## config.mk

```make
export PLATFORM = ihp-sg13g2
export DESIGN_NAME = decoder_scan
export DESIGN_NICKNAME = d
export VERILOG_FILES = /design/src/rtl/decoder_pkg.sv /design/src/rtl/scan_prescaler.sv /design/src/rtl/decoder_scan.sv
export SDC_FILE = /design/constraint.sdc
export NUM_CORES = 1
export LEC_CHECK = 0
export ABC_AREA = 0
export BUFFER_PORTS_ARGS = -buffer_cell sg13g2_buf_4
export CAP_MARGIN = 20
export CORE_MARGIN = 35
export CORE_UTILIZATION = 45
export CTS_CLUSTER_DIAMETER = 30
export CTS_CLUSTER_SIZE = 8
export DETAILED_ROUTE_END_ITERATION = 6
export GPL_TIMING_DRIVEN = 0
export PLACE_DENSITY = 0.71
export SLEW_MARGIN = 25
export SYNTH_ARGS = -nofsm -noshare
export SYNTH_HDL_FRONTEND = slang
export SYNTH_SLANG_ARGS = --single-unit
```

## constraint.sdc

```tcl
create_clock -name clk -period 3.45 [get_ports clk]
set_input_delay 0.69 -clock clk [delete_from_list [all_inputs] [get_ports clk]]
set_output_delay 0.69 -clock clk [all_outputs]
set_load 0.02 [all_outputs]
```

## src/rtl/decoder_pkg.sv

```systemverilog
// Shared definitions for the decoder_scan block: mode encodings and the one-cold helper.
package decoder_pkg;

    localparam logic MODE_MANUAL = 1'b0;
    localparam logic MODE_SCAN   = 1'b1;

    // Bits at or above 'width' are returned high so a caller may truncate freely.
    function automatic logic [31:0] onecold(input int unsigned idx, input int unsigned width);
        logic [31:0] valid;
        valid = (width >= 32) ? '1 : ((32'd1 << width) - 32'd1);
        return ~(32'd1 << idx) | ~valid;
    endfunction

endpackage

```

## src/rtl/scan_prescaler.sv

```systemverilog
// Slot prescaler for decoder_scan: counts 0..PRESCALE-1 while run is high, strobing on the last count.
module scan_prescaler #(
    parameter int PRESCALE = 50000
) (
    input  logic clk,
    input  logic rst,
    input  logic run,
    input  logic clr,
    output logic strobe
);

    localparam int PS_W = (PRESCALE > 1) ? $clog2(PRESCALE) : 1;
    localparam logic [PS_W-1:0] LAST = PS_W'(PRESCALE - 1);

    logic [PS_W-1:0] cnt;

    // With PRESCALE=1 the counter sits at 0 == LAST, so strobe follows run every cycle.
    assign strobe = run && (cnt == LAST);

    // NOTE: sequential state is assigned only with <= so every flop samples pre-edge values.
    always_ff @(posedge clk) begin
        if (rst || clr) begin
            cnt <= '0;
        end else if (run) begin
            cnt <= (cnt == LAST) ? '0 : cnt + PS_W'(1);
        end
    end

endmodule

```

## src/rtl/decoder_scan.sv

```systemverilog
// Registered N-to-2^N one-cold decoder with manual and self-scanning modes.
// Optional macro DECODER_SCAN_BLANK_EN inserts one all-high cycle on every scan advance.
module decoder_scan
    import decoder_pkg::*;
#(
    parameter int SEL_W    = 2,
    parameter int PRESCALE = 50000
) (
    input  logic                  clk,
    input  logic                  rst,
    input  logic                  en,
    input  logic                  mode,
    input  logic [SEL_W-1:0]      addr,
    input  logic                  hold,
    output logic [2**SEL_W-1:0]   y,
    output logic [SEL_W-1:0]      idx,
    output logic                  tick,
    output logic                  wrap
);

    localparam int NOUT = 2**SEL_W;

    logic             run;
    logic             clr;
    logic             strobe;
    logic [SEL_W-1:0] idx_inc;
    logic [NOUT-1:0]  oc_addr;
    logic [NOUT-1:0]  oc_idx;
    logic [NOUT-1:0]  oc_inc;

    assign run = en && (mode == MODE_SCAN) && !hold;
    assign clr = en && (mode == MODE_MANUAL);

    scan_prescaler #(.PRESCALE(PRESCALE)) u_prescaler (
        .clk    (clk),
        .rst    (rst),
        .run    (run),
        .clr    (clr),
        .strobe (strobe)
    );

    // NOTE: every always_comb output is fully assigned on every pass, so no latch can be inferred.
    always_comb begin
        idx_inc = idx + SEL_W'(1);
        oc_addr = NOUT'(onecold(32'(addr), NOUT));
        oc_idx  = NOUT'(onecold(32'(idx), NOUT));
        oc_inc  = NOUT'(onecold(32'(idx_inc), NOUT));
    end

    always_ff @(posedge clk) begin
        if (rst) begin
            idx  <= '0;
            y    <= '1;
            tick <= 1'b0;
            wrap <= 1'b0;
        end else if (!en) begin
            y    <= '1;
            tick <= 1'b0;
            wrap <= 1'b0;
        end else if (mode == MODE_MANUAL) begin
            idx  <= addr;
            y    <= oc_addr;
            tick <= 1'b0;
            wrap <= 1'b0;
        end else if (hold) begin
            tick <= 1'b0;
            wrap <= 1'b0;
        end else if (strobe) begin
            idx  <= idx_inc;
            tick <= 1'b1;
            wrap <= (idx == '1);
`ifdef DECODER_SCAN_BLANK_EN
            // Dead cycle before the new select; the next edge restores oc_idx.
            y    <= '1;
`else
            y    <= oc_inc;
`endif
        end else begin
            y    <= oc_idx;
            tick <= 1'b0;
            wrap <= 1'b0;
        end
    end

endmodule

```

* Word-level counts from Yosys, hierarchy flattened *
Cells that the tools add are included.

storage, ports and cells
  bits in registers = 24
  output and inout port bits = 8
  word-level logic and storage cells = 38

cells by class
  add/sub/neg operators = 2
  eq/ne operators = 4
  shifts and indexed selects = 3
  multiplexer cells = 8
  bitwise gates (word level) = 6
  reduce and logical (&&, ||, !) cells = 10

operators with widths
  kind                   count
  $add 16x1->16 const B  1
  $eq 16x16->1 const B   1
  $mux 16                1
  $mux 4                 3
  $not 4->4              3
  $shl 1x2->4 const A    3
  $mux 2                 3
  $reduce_or 5->1        1
  $logic_and 1x1->1      4
  $reduce_or 4->1        1
  $not 1->1              3
  $reduce_and 3->1       1
  $add 2x1->2 const B    1
  $eq 2x2->1 const B     1
  $ne 2x1->1 const B     1
  $ne 2x2->1 const B     1
  $reduce_or 2->1        1
  $logic_not 1->1        1
  $logic_or 1x1->1       1
  $mux 1                 1

* Depth between registers and ports, before layout *
Gate-level depths: netlist of the first run.

  depth in word-level cells = 6
  gate-level depth with buffers = 7

* Cells and area by module *
From an unflattened synthesis of the first run, not the netlist that was laid out.

unflattened totals
  cell total of the unflattened synthesis = 140
  area, all modules = 2,338.6 sq um

modules (own cells, without submodules)
  module          instances  cells an instance  area each (sq um)  seq. area each (sq um)
  scan_prescaler  1          88                 1,518.7            783.8
  decoder_scan    1          52                 820.0              391.9

* Worst setup path after synthesis of the first run *
OpenSTA, ideal clock, no wires.

  path kind = input to register
  start = input hold
  end = register y[2]
  library setup time = 0.133 ns
  arrival time = 1.525 ns
  data required time = 3.317 ns
  path slack = 1.791 ns
  cell stages on the path = 6
  path buffers = 1
  cell sequence = nand3b_1 nor3_2 nand4_1 buf_4 nor3_1 a221oi_1

on the way
  cells in the longest elaborated chain, start to end = 6
  elaborated cells between the ends (all ways) = 7
  those cells by class = 1 x eq/ne; 3 x mux; 3 x reduce/logical

RTL lines
  element               line                  source
  start, declared       decoder_scan.sv:14    input logic hold,
  $logic_not 1->1       decoder_scan.sv:31    assign run = en && (mode == MODE_SCAN) && !hold;
  $logic_and 1x1->1     decoder_scan.sv:31
  $logic_and 1x1->1     scan_prescaler.sv:18  assign strobe = run && (cnt == LAST);
  $mux 4                decoder_scan.sv:68    end else if (strobe) begin
  $mux 4                decoder_scan.sv:65    end else if (hold) begin
  $mux 4                decoder_scan.sv:60    end else if (mode == MODE_MANUAL) begin
  end signal, assigned  decoder_scan.sv:62    y <= oc_addr;
  end signal, assigned  decoder_scan.sv:76    y <= oc_inc;
  end signal, assigned  decoder_scan.sv:79    y <= oc_idx;
  end, declared         decoder_scan.sv:15    output logic [2**SEL_W-1:0] y,

Parallel ways exist; a longest one is shown, timed or not. The select of a mux whose other input is x is not followed.
A chain may end at the register's enable or synchronous reset.

* Worst setup path in the final report of the first run *
  start = input hold
  end = register idx[0]

on the way
  cells in the longest elaborated chain, start to end = 5
  elaborated cells between the ends (all ways) = 6
  those cells by class = 2 x eq/ne; 4 x reduce/logical

RTL lines
  element                              line                  source
  $logic_not 1->1                      decoder_scan.sv:31
  $logic_and 1x1->1                    decoder_scan.sv:31
  $logic_and 1x1->1                    scan_prescaler.sv:18
  $ne 2x1->1 (no source line)          --
  $reduce_and 3->1 (no source line) *  --
  end signal, assigned                 decoder_scan.sv:61    idx <= addr;
  end signal, assigned                 decoder_scan.sv:69    idx <= idx_inc;
  end, declared                        decoder_scan.sv:16    output logic [SEL_W-1:0] idx,

Mark *: on every way between the ends. The rest lies on a longest branch, timed or not.

==> metrics, run 1 <==
CP Depth 8; total CTS buffers 5; area of the die between 0.02 and 0.025 mm^2; post-synth top area share around half; portion of the post-synthesis area used by sequential elements between 40% and 50%; number of levels in the clock H-tree 2; remaining number of nets flagged by the antenna check after routing 0; worst stage delay on the critical path 0.27 ns; routed length per instance roughly 22 um; fraction of power spent switching nets between 10% and 20%; Final Hold Violating Endpoints 0; drc violations 0; GRT Total Usage around 3.0%; clock power share a little over a fifth; First DRT Iteration DRCs ~50; Critical Path Most Common Cell buf_4; P per Cell Area about 180 mW/mm^2; number of vias in the routed layout 1,107; arrival time worst endpoint around 2 ns; Hold/Removal Path Class reg -> reg; antenna diode instance count 0; dominant cell type by area after synthesis dfrbpq_1; DRT Pass-1 Iters 4; unrepaired setup endpoints after global routing false; CTS resizes 0; antenna violations before repair 0; accumulated negative setup slack 0 ns; layout overhead on the synthesized area 19.7%; global placement routability congestion 0.482; warning count from the yosys run 1; distinct cell type count after synthesis 29; floorplan die height 143 um; maximum fanout encountered on the critical timing path 8; IO buf count 14; highest attainable clock frequency around 0.53 GHz; kind of cell adding the most delay to the critical path simple AND/OR/NAND/NOR gates; post-detailed-route via-to-cell ratio ~5.8; number of nets in the finished design 200; setup violation total in the final timing report 0; Internal Dissipation roughly 440 uW; root buf cell buf_4; proportion of power drawn by flip-flops and latches 72.1%; proportion of layout cells with a drive suffix above 1 14.1%; required time of the critical path around 3.5 ns; top cells by area in the synthesized netlist dfrbpq_1 49%, nor2_1 7.3%, xor2_1 6.1%; clk slew on worst S/H paths approximately 0.040 ns; class of the most critical setup path in -> reg; syn avg cell area 16.5 um^2; Max-Cap Viols 0; Critical Path Source Type input port; period utilisation layout between 50 and 60%; synthesized flop and latch total 24; ordered cell list for the critical path buf_4, nand3b_1, nor3_2, nand4_1, buf_4, buf_1, or2_1, a21oi_1; crit end category register; netlist area before placement ~0.0024 mm^2; FF-to-FF path depth 8; first-pass GRT wire length slightly below 7 mm; final number of max-transition violations 0; worst ir drop on vdd around 1.7 mV; count of standard-cell rows 18; top-level I/O count 15; total leakage power about 140 nW; Critical path buffers and inverters 3; maximum number of pins on one net before global-route repair 9; number of buffers on the longest clock path 2; sinks on the clock net 24; Post CTS Setup Buffer Count 0; P_sw between 70 and 80 uW; TritonCTS clock tree done; share of power burned in combinational logic 6.6%; Total Wirelength roughly 4.2 mm; worst hold path cell count 2; Post-CTS Hold Fix Bufs 0; slowest stage cell on the critical path nand4_1; Worst Hold Slack around 0.34 ns; worst setup skew after layout 0.00182 ns; run status finished, final reports clean; normalized max-slew margin a little under nine tenths; Tapcells 0; transition time at the pin with the least slew margin about 0.37 ns; via count of the first global-routing pass around 1,100; Detail Placement HPWL between 3 and 4 mm; cell count after synthesis between 100 and 150; post-layout utilization of the core around 58%; post-layout minimum cycle time 1.89 ns; Skew-Pair Late Insertion Delay between 0.15 and 0.2 ns; starting density of the core between 40 and 50%; die width 143 um; Placeable Area 0.00496 mm^2; number of max-fanout violations in the final report 0; gr ovfl total 0
cell families after synthesis:
family | share of synthesized area, %
other | 0.303
muxes | 1.66
buffers and inverters | 2.42
AOI/OAI and AO/OA | 8.25
xor gates and xnor gates | 9.08
DFF | 49.0
and+or+nand+nor | 29.3
layer usage:
layer   GRT usage, %  vias to the layer above  routed length, um
Metal3          4.84                       29               1760
Metal4             0                        0                 81
Metal5             0                        -                  0
Metal1             -                      591                  -
Metal2          7.35                      487               2360
cell usage in the layout (no fill, tap or decap), types with 2 or more instances in the layout:
cell type  Yosys  routed
mux2_2         2       2
dfrbpq_1      24      24
nand2b_1       5       5
and2_1         8       8
buf_4          1      20
nand3_1        6       6
xnor2_1        5       5
o21ai_1        7       7
nand3b_1       3       3
nor2_1        24      24
nand2_1        5       5
a21oi_1        7       7
tiehi          1      24
nor4_1         2       2
inv_1          4       4
xor2_1        10      10
and3_1         2       2
nor3_1         3       3
buf_1          3       7
a221oi_1       4       4
nand4_1        8       8
or2_1          2       2
nor2b_1        3       3
stage by stage:
step | setup WS [ns] | instances | area [um^2] | total power, mW
5_1_grt | 1.46 | 191 | 2870 | 0.539
2_1_floorplan | 1.79 | 168 | 2570 | 0.400
6_report | 1.56 | 191 | 2870 | 0.521
3_5_place_dp | 1.36 | 186 | 2800 | 0.414
3_3_place_gp | 1.56 | 182 | 2770 | 0.413
4_1_cts | 1.57 | 191 | 2870 | 0.525
tightest hold or removal path: stages, from the launching register on:
cell      delay (ns)
dfrbpq_1        0.19
xor2_1          0.09
nor2_1          0.03
power groups by stage:
| stage | logic, mW | registers, mW | clock network (mW) |
|---|---|---|---|
| after detailed placement | 0.0339 | 0.380 | 0 |
| after CTS | 0.0341 | 0.376 | 0.115 |
| after global routing | 0.0384 | 0.375 | 0.125 |
| after global placement | 0.0321 | 0.381 | 0 |
| after floorplan | 0.0176 | 0.382 | 0 |
| final | 0.0346 | 0.376 | 0.111 |
cells in the mapped netlist:
master / count
dfrbpq_1: 24
nor2_1: 24
xor2_1: 10
and2_1: 8
nand4_1: 8
a21oi_1: 7
o21ai_1: 7
nand3_1: 6
nand2_1: 5
nand2b_1: 5
xnor2_1: 5
a221oi_1: 4
inv_1: 4
buf_1: 3
nand3b_1: 3
nor2b_1: 3
nor3_1: 3
and3_1: 2
mux2_2: 2
nor4_1: 2
or2_1: 2
a21o_1: 1
buf_4: 1
nand2b_2: 1
nor2_2: 1
nor3_2: 1
nor4_2: 1
or2_2: 1
tiehi: 1
registers in the layout, indices dropped and copies added (netlist names):
name,flops
u_prescaler.cnt,16
tick,1
y,4
wrap,1
idx,2
path summary, 6_finish.rpt:
path	from	to	slack [ns]
worst max-delay path	hold	idx[0]	1.56
worst min-delay path	u_prescaler.cnt[14]	u_prescaler.cnt[14]	0.34
worst max register to register	u_prescaler.cnt[6]	idx[0]	1.94
worst min register to register	u_prescaler.cnt[14]	u_prescaler.cnt[14]	0.34
area by class of cell:
| cell class | count | area [um^2] |
|---|---|---|
| plain buffers | 4 | 36.3 |
| tie cells | 24 | 174 |
| multi-input cells | 112 | 1160 |
| clock buffers | 5 | 72.6 |
| inverters | 4 | 21.8 |
| fillers | 273 | 2090 |
| repair buffers | 18 | 232 |
| flip-flops and latches | 24 | 1180 |
(Power assumes the default switching activity.)
==> inputs of run 2 (changes only) <==
PLACE_DENSITY = 0.74   (was 0.71)
clock period = 1.5 ns   (was 3.45 ns; I/O delays follow)
==> run 2 against run 1 <==
  * Global-route usage decreased by 0.098 points
  * Combinational power increased by 130%
  * Non-clock buffer count increased by 1
  * Critical path depth decreased by 1
  * Register-to-register slack got worse by 1.8 ns
  * First-iteration DRC count decreased by 33%
  * Critical endpoint is now y[1]
==> metrics, run 2 (synthesized netlist as in run 1, its figures left out) <==
TritonCTS clock tree done; Critical Path Source Type register; accumulated negative setup slack 0 ns (unchanged); Max-Cap Viols 0 (unchanged); worst hold path cell count 2 (unchanged); first-pass GRT wire length 6.58 mm (-3.6%); die width 143 um (unchanged); arrival time worst endpoint 1.44 ns (-0.52 ns); GRT Total Usage 2.88% (-0.098 points); register-to-register setup slack 0.10 ns (-1.84 ns); layout overhead on the synthesized area 20.0%; post-detailed-route via-to-cell ratio 5.58 (-3.7%); crit end category register; unrepaired setup endpoints after global routing false; highest attainable clock frequency 0.715 GHz; gr ovfl total 0 (unchanged); Detail Placement HPWL 3.35 mm (-1.0%); IO buf count 14 (unchanged); maximum number of pins on one net before global-route repair 9 (unchanged); transition time at the pin with the least slew margin 0.330 ns (-0.0355 ns); worst setup skew after layout 0.00231 ns (+0.000493 ns); remaining number of nets flagged by the antenna check after routing 0 (unchanged); via count of the first global-routing pass 1,074 (-3.4%); period utilisation layout roughly 93%; post-layout utilization of the core 58.0% (+0.15 points); P per Cell Area 416 mW/mm^2 (+130%); non-filler cells in the finished layout 192 (+0.52%); drc violations 0 (unchanged); antenna diode instance count 0 (unchanged); Hold/Removal Path Class in -> reg; final number of max-transition violations 0 (unchanged); root buf cell buf_4; Final Hold Violating Endpoints 0 (unchanged); number of vias in the routed layout 1,072 (-3.2%); reg-to-reg startpoint u_prescaler.cnt[6]; hold-critical path endpoint idx[0]; routed length per instance 21.7 um (-1.3%); flip-flop count of the largest register after layout 16 (unchanged); sum of internal, switching and leakage power 1.20 mW (+130%); Total Wirelength 4.17 mm (-0.76%); worst ir drop on vdd 2.29 mV (+31%); number of max-fanout violations in the final report 0 (unchanged); worst r2r dst y[1]; register name with the most flops u_prescaler.cnt; maximum fanout encountered on the critical timing path 8 (unchanged); normalized max-slew margin 86.8% (+1.4 points); largest registers ranked by flip-flop count u_prescaler.cnt (16), y (4), idx (2); commonest non-fill, non-tap cells in the layout 24 x nor2_1, 24 x dfrbpq_1, 24 x tiehi; worst hold start rst; proportion of layout cells with a drive suffix above 1 14.1% (-0.074 points); number of nets in the finished design 201 (+0.50%); Tapcells 0 (unchanged); number of levels in the clock H-tree 2 (unchanged); Skew-Pair Late Insertion Delay 0.19 ns (about the same); FF-to-FF path depth 7 (-1); number of buffers on the longest clock path 2 (unchanged); antenna violations before repair 0 (unchanged); count of standard-cell rows 18 (unchanged); required time of the critical path 1.55 ns (-1.97 ns); Placeable Area 0.00496 mm^2 (unchanged); area of the die 0.0205 mm^2 (unchanged); run status finished, final reports clean; global placement routability congestion 0.498 (+3.2%); Worst Hold Slack 0.271 ns (-0.0736 ns); clk slew on worst S/H paths 0.04 ns (about the same); number of cells in the design after placement 186 (unchanged); DRT Pass-1 Iters 4 (unchanged); top-level I/O count 15 (unchanged); sinks on the clock net 24 (unchanged); setup violation total in the final timing report 0 (unchanged); floorplan die height 143 um (unchanged); total CTS buffers 5 (unchanged); total leakage power 141 nW (-0.76%); CTS resizes 0 (unchanged); class of the most critical setup path reg -> reg; starting density of the core 48.3% (unchanged); post-layout minimum cycle time between 1 and 1.5 ns; First DRT Iteration DRCs 34 (-33%)
## run 2: cell count changes in the layout (fill, tap and decap cells not counted), sizes merged
| cell | previous run | this run |
|---|---|---|
| buf | 27 | 28 |
## run 2: per-stage QoR
step | setup WS (ns) | area, um^2
global placement | -0.0245 | 2770
CTS | 0.121 | 2880
finish | 0.102 | 2880
detailed placement | -0.210 | 2800
floorplan | 0.231 | 2570
global route | 0.00297 | 2880
## run 2: where the power goes
| part | internal [mW] | total (mW) | switching (mW) |
|---|---|---|---|
| combinational | 0.0325 | 0.0797 | 0.0472 |
| sequential | 0.861 | 0.865 | 0.00402 |
| clock | 0.123 | 0.253 | 0.130 |
| total | 1.02 | 1.20 | 0.181 |
## run 2: area by class of cell
class	count	area, um^2
buffer	4	36.3
clock buffer	5	72.6
inverter	4	21.8
fill	276	2090
multi-input combinational	112	1160
timing repair buffer	19	240
sequential	24	1180
tie	24	174
## run 2: how the worst max path moves through the flow
stage / endpoint / from / slack (ns)
2_1_floorplan: y[2] / hold / 0.23
3_3_place_gp: idx[0] / mode / -0.02
3_5_place_dp: y[2] / mode / -0.21
4_1_cts: y[2] / u_prescaler.cnt[6] / 0.12
5_1_grt: y[2] / u_prescaler.cnt[6] / 0.003
6_report: y[1] / u_prescaler.cnt[6] / 0.10
## run 2: worst max-delay path: stages (launching register included)
cell      delay, ns
dfrbpq_1       0.23
and3_1         0.13
buf_1          0.14
and2_1         0.13
nand4_1        0.16
buf_4          0.13
buf_1          0.16
a221oi_1       0.18
## run 2: repair_timing
action | in CTS | in global routing
hold buffers | 0 | 0
setup endpoints to repair | 8 | 0
setup buffers | 1 | 0
## run 2: routing by layer
metal / track usage [%] / share of wire, % / vias to the layer above / routed length (um)
Metal5: 0 / 0 / - / 0
Metal1: - / - / 589 / -
Metal3: 4.52 / 42 / 18 / 1760
Metal2: 7.30 / 56 / 465 / 2320
Metal4: 0 / 2.1 / 0 / 86
==> inputs of run 3 (changes only) <==
PLACE_DENSITY = 0.71   (was 0.74)
SLEW_MARGIN = 20   (was 25)
clock period = 1.35 ns   (was 1.5 ns; I/O delays follow)
==> run 3 against run 2 <==
  * Fmax increased by 14%
  * Setup slack improved by 0.016 ns
  * Combinational power increased by 12%
==> metrics, run 3 (synthesized netlist as in run 1, its figures left out) <==
run status finished, final reports clean; Skew-Pair Late Insertion Delay 0.19 ns (about the same); required time of the critical path 1.41 ns (-0.14 ns); layout overhead on the synthesized area 21.9%; Total Wirelength 4.24 mm (+1.7%); worst hold path cell count 2 (unchanged); commonest non-fill, non-tap cells in the layout 24 x nor2_1, 24 x dfrbpq_1, 24 x tiehi; setup violation total in the final timing report 0 (unchanged); Metal3 Track Usage GR 4.84% (+0.32 points); reg-to-reg startpoint u_prescaler.cnt[4]; worst setup skew after layout 0.00394 ns (+0.00163 ns); area of the die 0.0205 mm^2 (unchanged); Critical Path Source Type register; worst ir drop on vdd 4.45 mV (+94%); GRT Total Usage 2.98% (+0.098 points); highest attainable clock frequency 0.812 GHz (+14%); First DRT Iteration DRCs 58 (+71%); Setup WS pre-CTS -0.318 ns (-0.108 ns); number of levels in the clock H-tree 2 (unchanged); Worst Hold Slack 0.233 ns (-0.0378 ns); post-detailed-route via-to-cell ratio 5.67 (+1.6%); accumulated negative setup slack 0 ns (unchanged); final setup slack of the worst path 0.119 ns (+0.0163 ns); number of nets in the finished design 205 (+2.0%); final-layout fill cell count 267 (-3.3%); Detail Placement HPWL 3.38 mm (+1.1%); normalized max-slew margin 86.4% (-0.43 points); Max-Cap Viols 0 (unchanged); most utilized layer in the global route result Metal2; Placeable Area 0.00496 mm^2 (unchanged); gr ovfl total 0 (unchanged); flip-flop count of the largest register after layout 16 (unchanged); number of vias in the routed layout 1,112 (+3.7%); cell area after placement 0.00280 mm^2 (unchanged); sinks on the clock net 24 (unchanged); antenna diode instance count 0 (unchanged); FF-to-FF path depth 6 (-1); final number of max-transition violations 0 (unchanged); TritonCTS clock tree done; total CTS buffers 5 (unchanged); routed length per instance 21.6 um (-0.42%); post-layout instance area 0.00292 mm^2 (+1.6%); IO buf count 14 (unchanged); unrepaired setup endpoints after global routing false; worst r2r dst u_prescaler.cnt[9]; non-filler cells in the finished layout 196 (+2.1%); hold-critical path endpoint idx[0]; register name with the most flops u_prescaler.cnt; proportion of layout cells with a drive suffix above 1 15.3% (+1.2 points); total leakage power 141 nW (-0.23%); drc violations 0 (unchanged); DRT Pass-1 Iters 4 (unchanged); root buf cell buf_4; number of max-fanout violations in the final report 0 (unchanged); period utilisation layout 91.2% (-2.0 points); clk slew on worst S/H paths 0.04 ns (about the same); Final Hold Violating Endpoints 0 (unchanged); maximum fanout encountered on the critical timing path 7 (-1); P per Cell Area 456 mW/mm^2 (+9.6%); transition time at the pin with the least slew margin 0.341 ns (+0.0107 ns); Tapcells 0 (unchanged); GR Metal4 Demand/Resource 0% (unchanged); Metal2 GRT Util 7.35% (+0.045 points); floorplan die height 143 um (unchanged); antenna violations before repair 0 (unchanged); sum of internal, switching and leakage power 1.33 mW (+11%); via count of the first global-routing pass 1,117 (+4.0%); post-layout utilization of the core 58.9% (+0.95 points); arrival time worst endpoint 1.30 ns (-0.14 ns); remaining number of nets flagged by the antenna check after routing 0 (unchanged); number of buffers on the longest clock path 2 (unchanged); top-level I/O count 15 (unchanged); worst hold start rst; class of the most critical setup path reg -> reg; starting density of the core 48.3% (unchanged); Hold/Removal Path Class in -> reg; Post-CTS Hold Fix Bufs 0 (unchanged); global placement routability congestion 0.482 (-3.1%); first-pass GRT wire length 6.83 mm (+3.7%); largest registers ranked by flip-flop count u_prescaler.cnt (16), y (4), idx (2); count of standard-cell rows 18 (unchanged); crit end category register; register-to-register setup slack 0.12 ns (+0.02 ns); die width 143 um (unchanged); maximum number of pins on one net before global-route repair 9 (unchanged); post-layout minimum cycle time 1.23 ns (-0.166 ns); number of cells in the design after placement 186 (unchanged)
## run 3: layout make-up
cell class | instances | area, um^2 | area share (%)
Buffer | 3 | 29.0 | 0.993
Clock buffer | 5 | 72.6 | 2.48
Inverter | 4 | 21.8 | 0.744
Multi-Input combinational cell | 112 | 1160 | 39.6
Sequential cell | 24 | 1180 | 40.2
Tie cell | 24 | 174 | 5.96
Timing Repair Buffer | 24 | 294 | 10.0
## run 3: layer usage
metal	share of wire (%)	routed length (um)
Metal4	1.9	79
Metal3	41	1750
Metal2	57	2410
Metal5	0	0
## run 3: what timing repair did
action | 4_1_cts | 5_1_grt
setup endpoints to repair | 11 | 13
setup buffers | 1 | 5
pin swaps | 0 | 2
hold endpoints to repair | 0 | 0
gates resized for setup | 1 | 1
## run 3: critical path, cell delays in order, from the launching register on
cell and delay, ns:
dfrbpq_1 0.22, nand4_1 0.20, nor4_2 0.21, buf_8 0.13, nand4_1 0.15, xor2_1 0.13, nor2_1 0.07
## run 3: worst max-delay path by stage
| stage | depth (start not counted) | end | start |
|---|---|---|---|
| 6_report | 6 | u_prescaler.cnt[9] | u_prescaler.cnt[4] |
| 5_1_grt | 7 | idx[1] | u_prescaler.cnt[7] |
| 4_1_cts | 8 | idx[0] | u_prescaler.cnt[6] |
| 3_5_place_dp | 8 | y[2] | hold |
| 3_3_place_gp | 6 | y[1] | hold |
| 2_1_floorplan | 6 | y[2] | hold |
## run 3: where the power goes
part / switching [mW] / internal, mW / total [mW]
logic: 0.0528 / 0.0368 / 0.0896
clock network: 0.148 / 0.137 / 0.284
registers: 0.00413 / 0.956 / 0.960
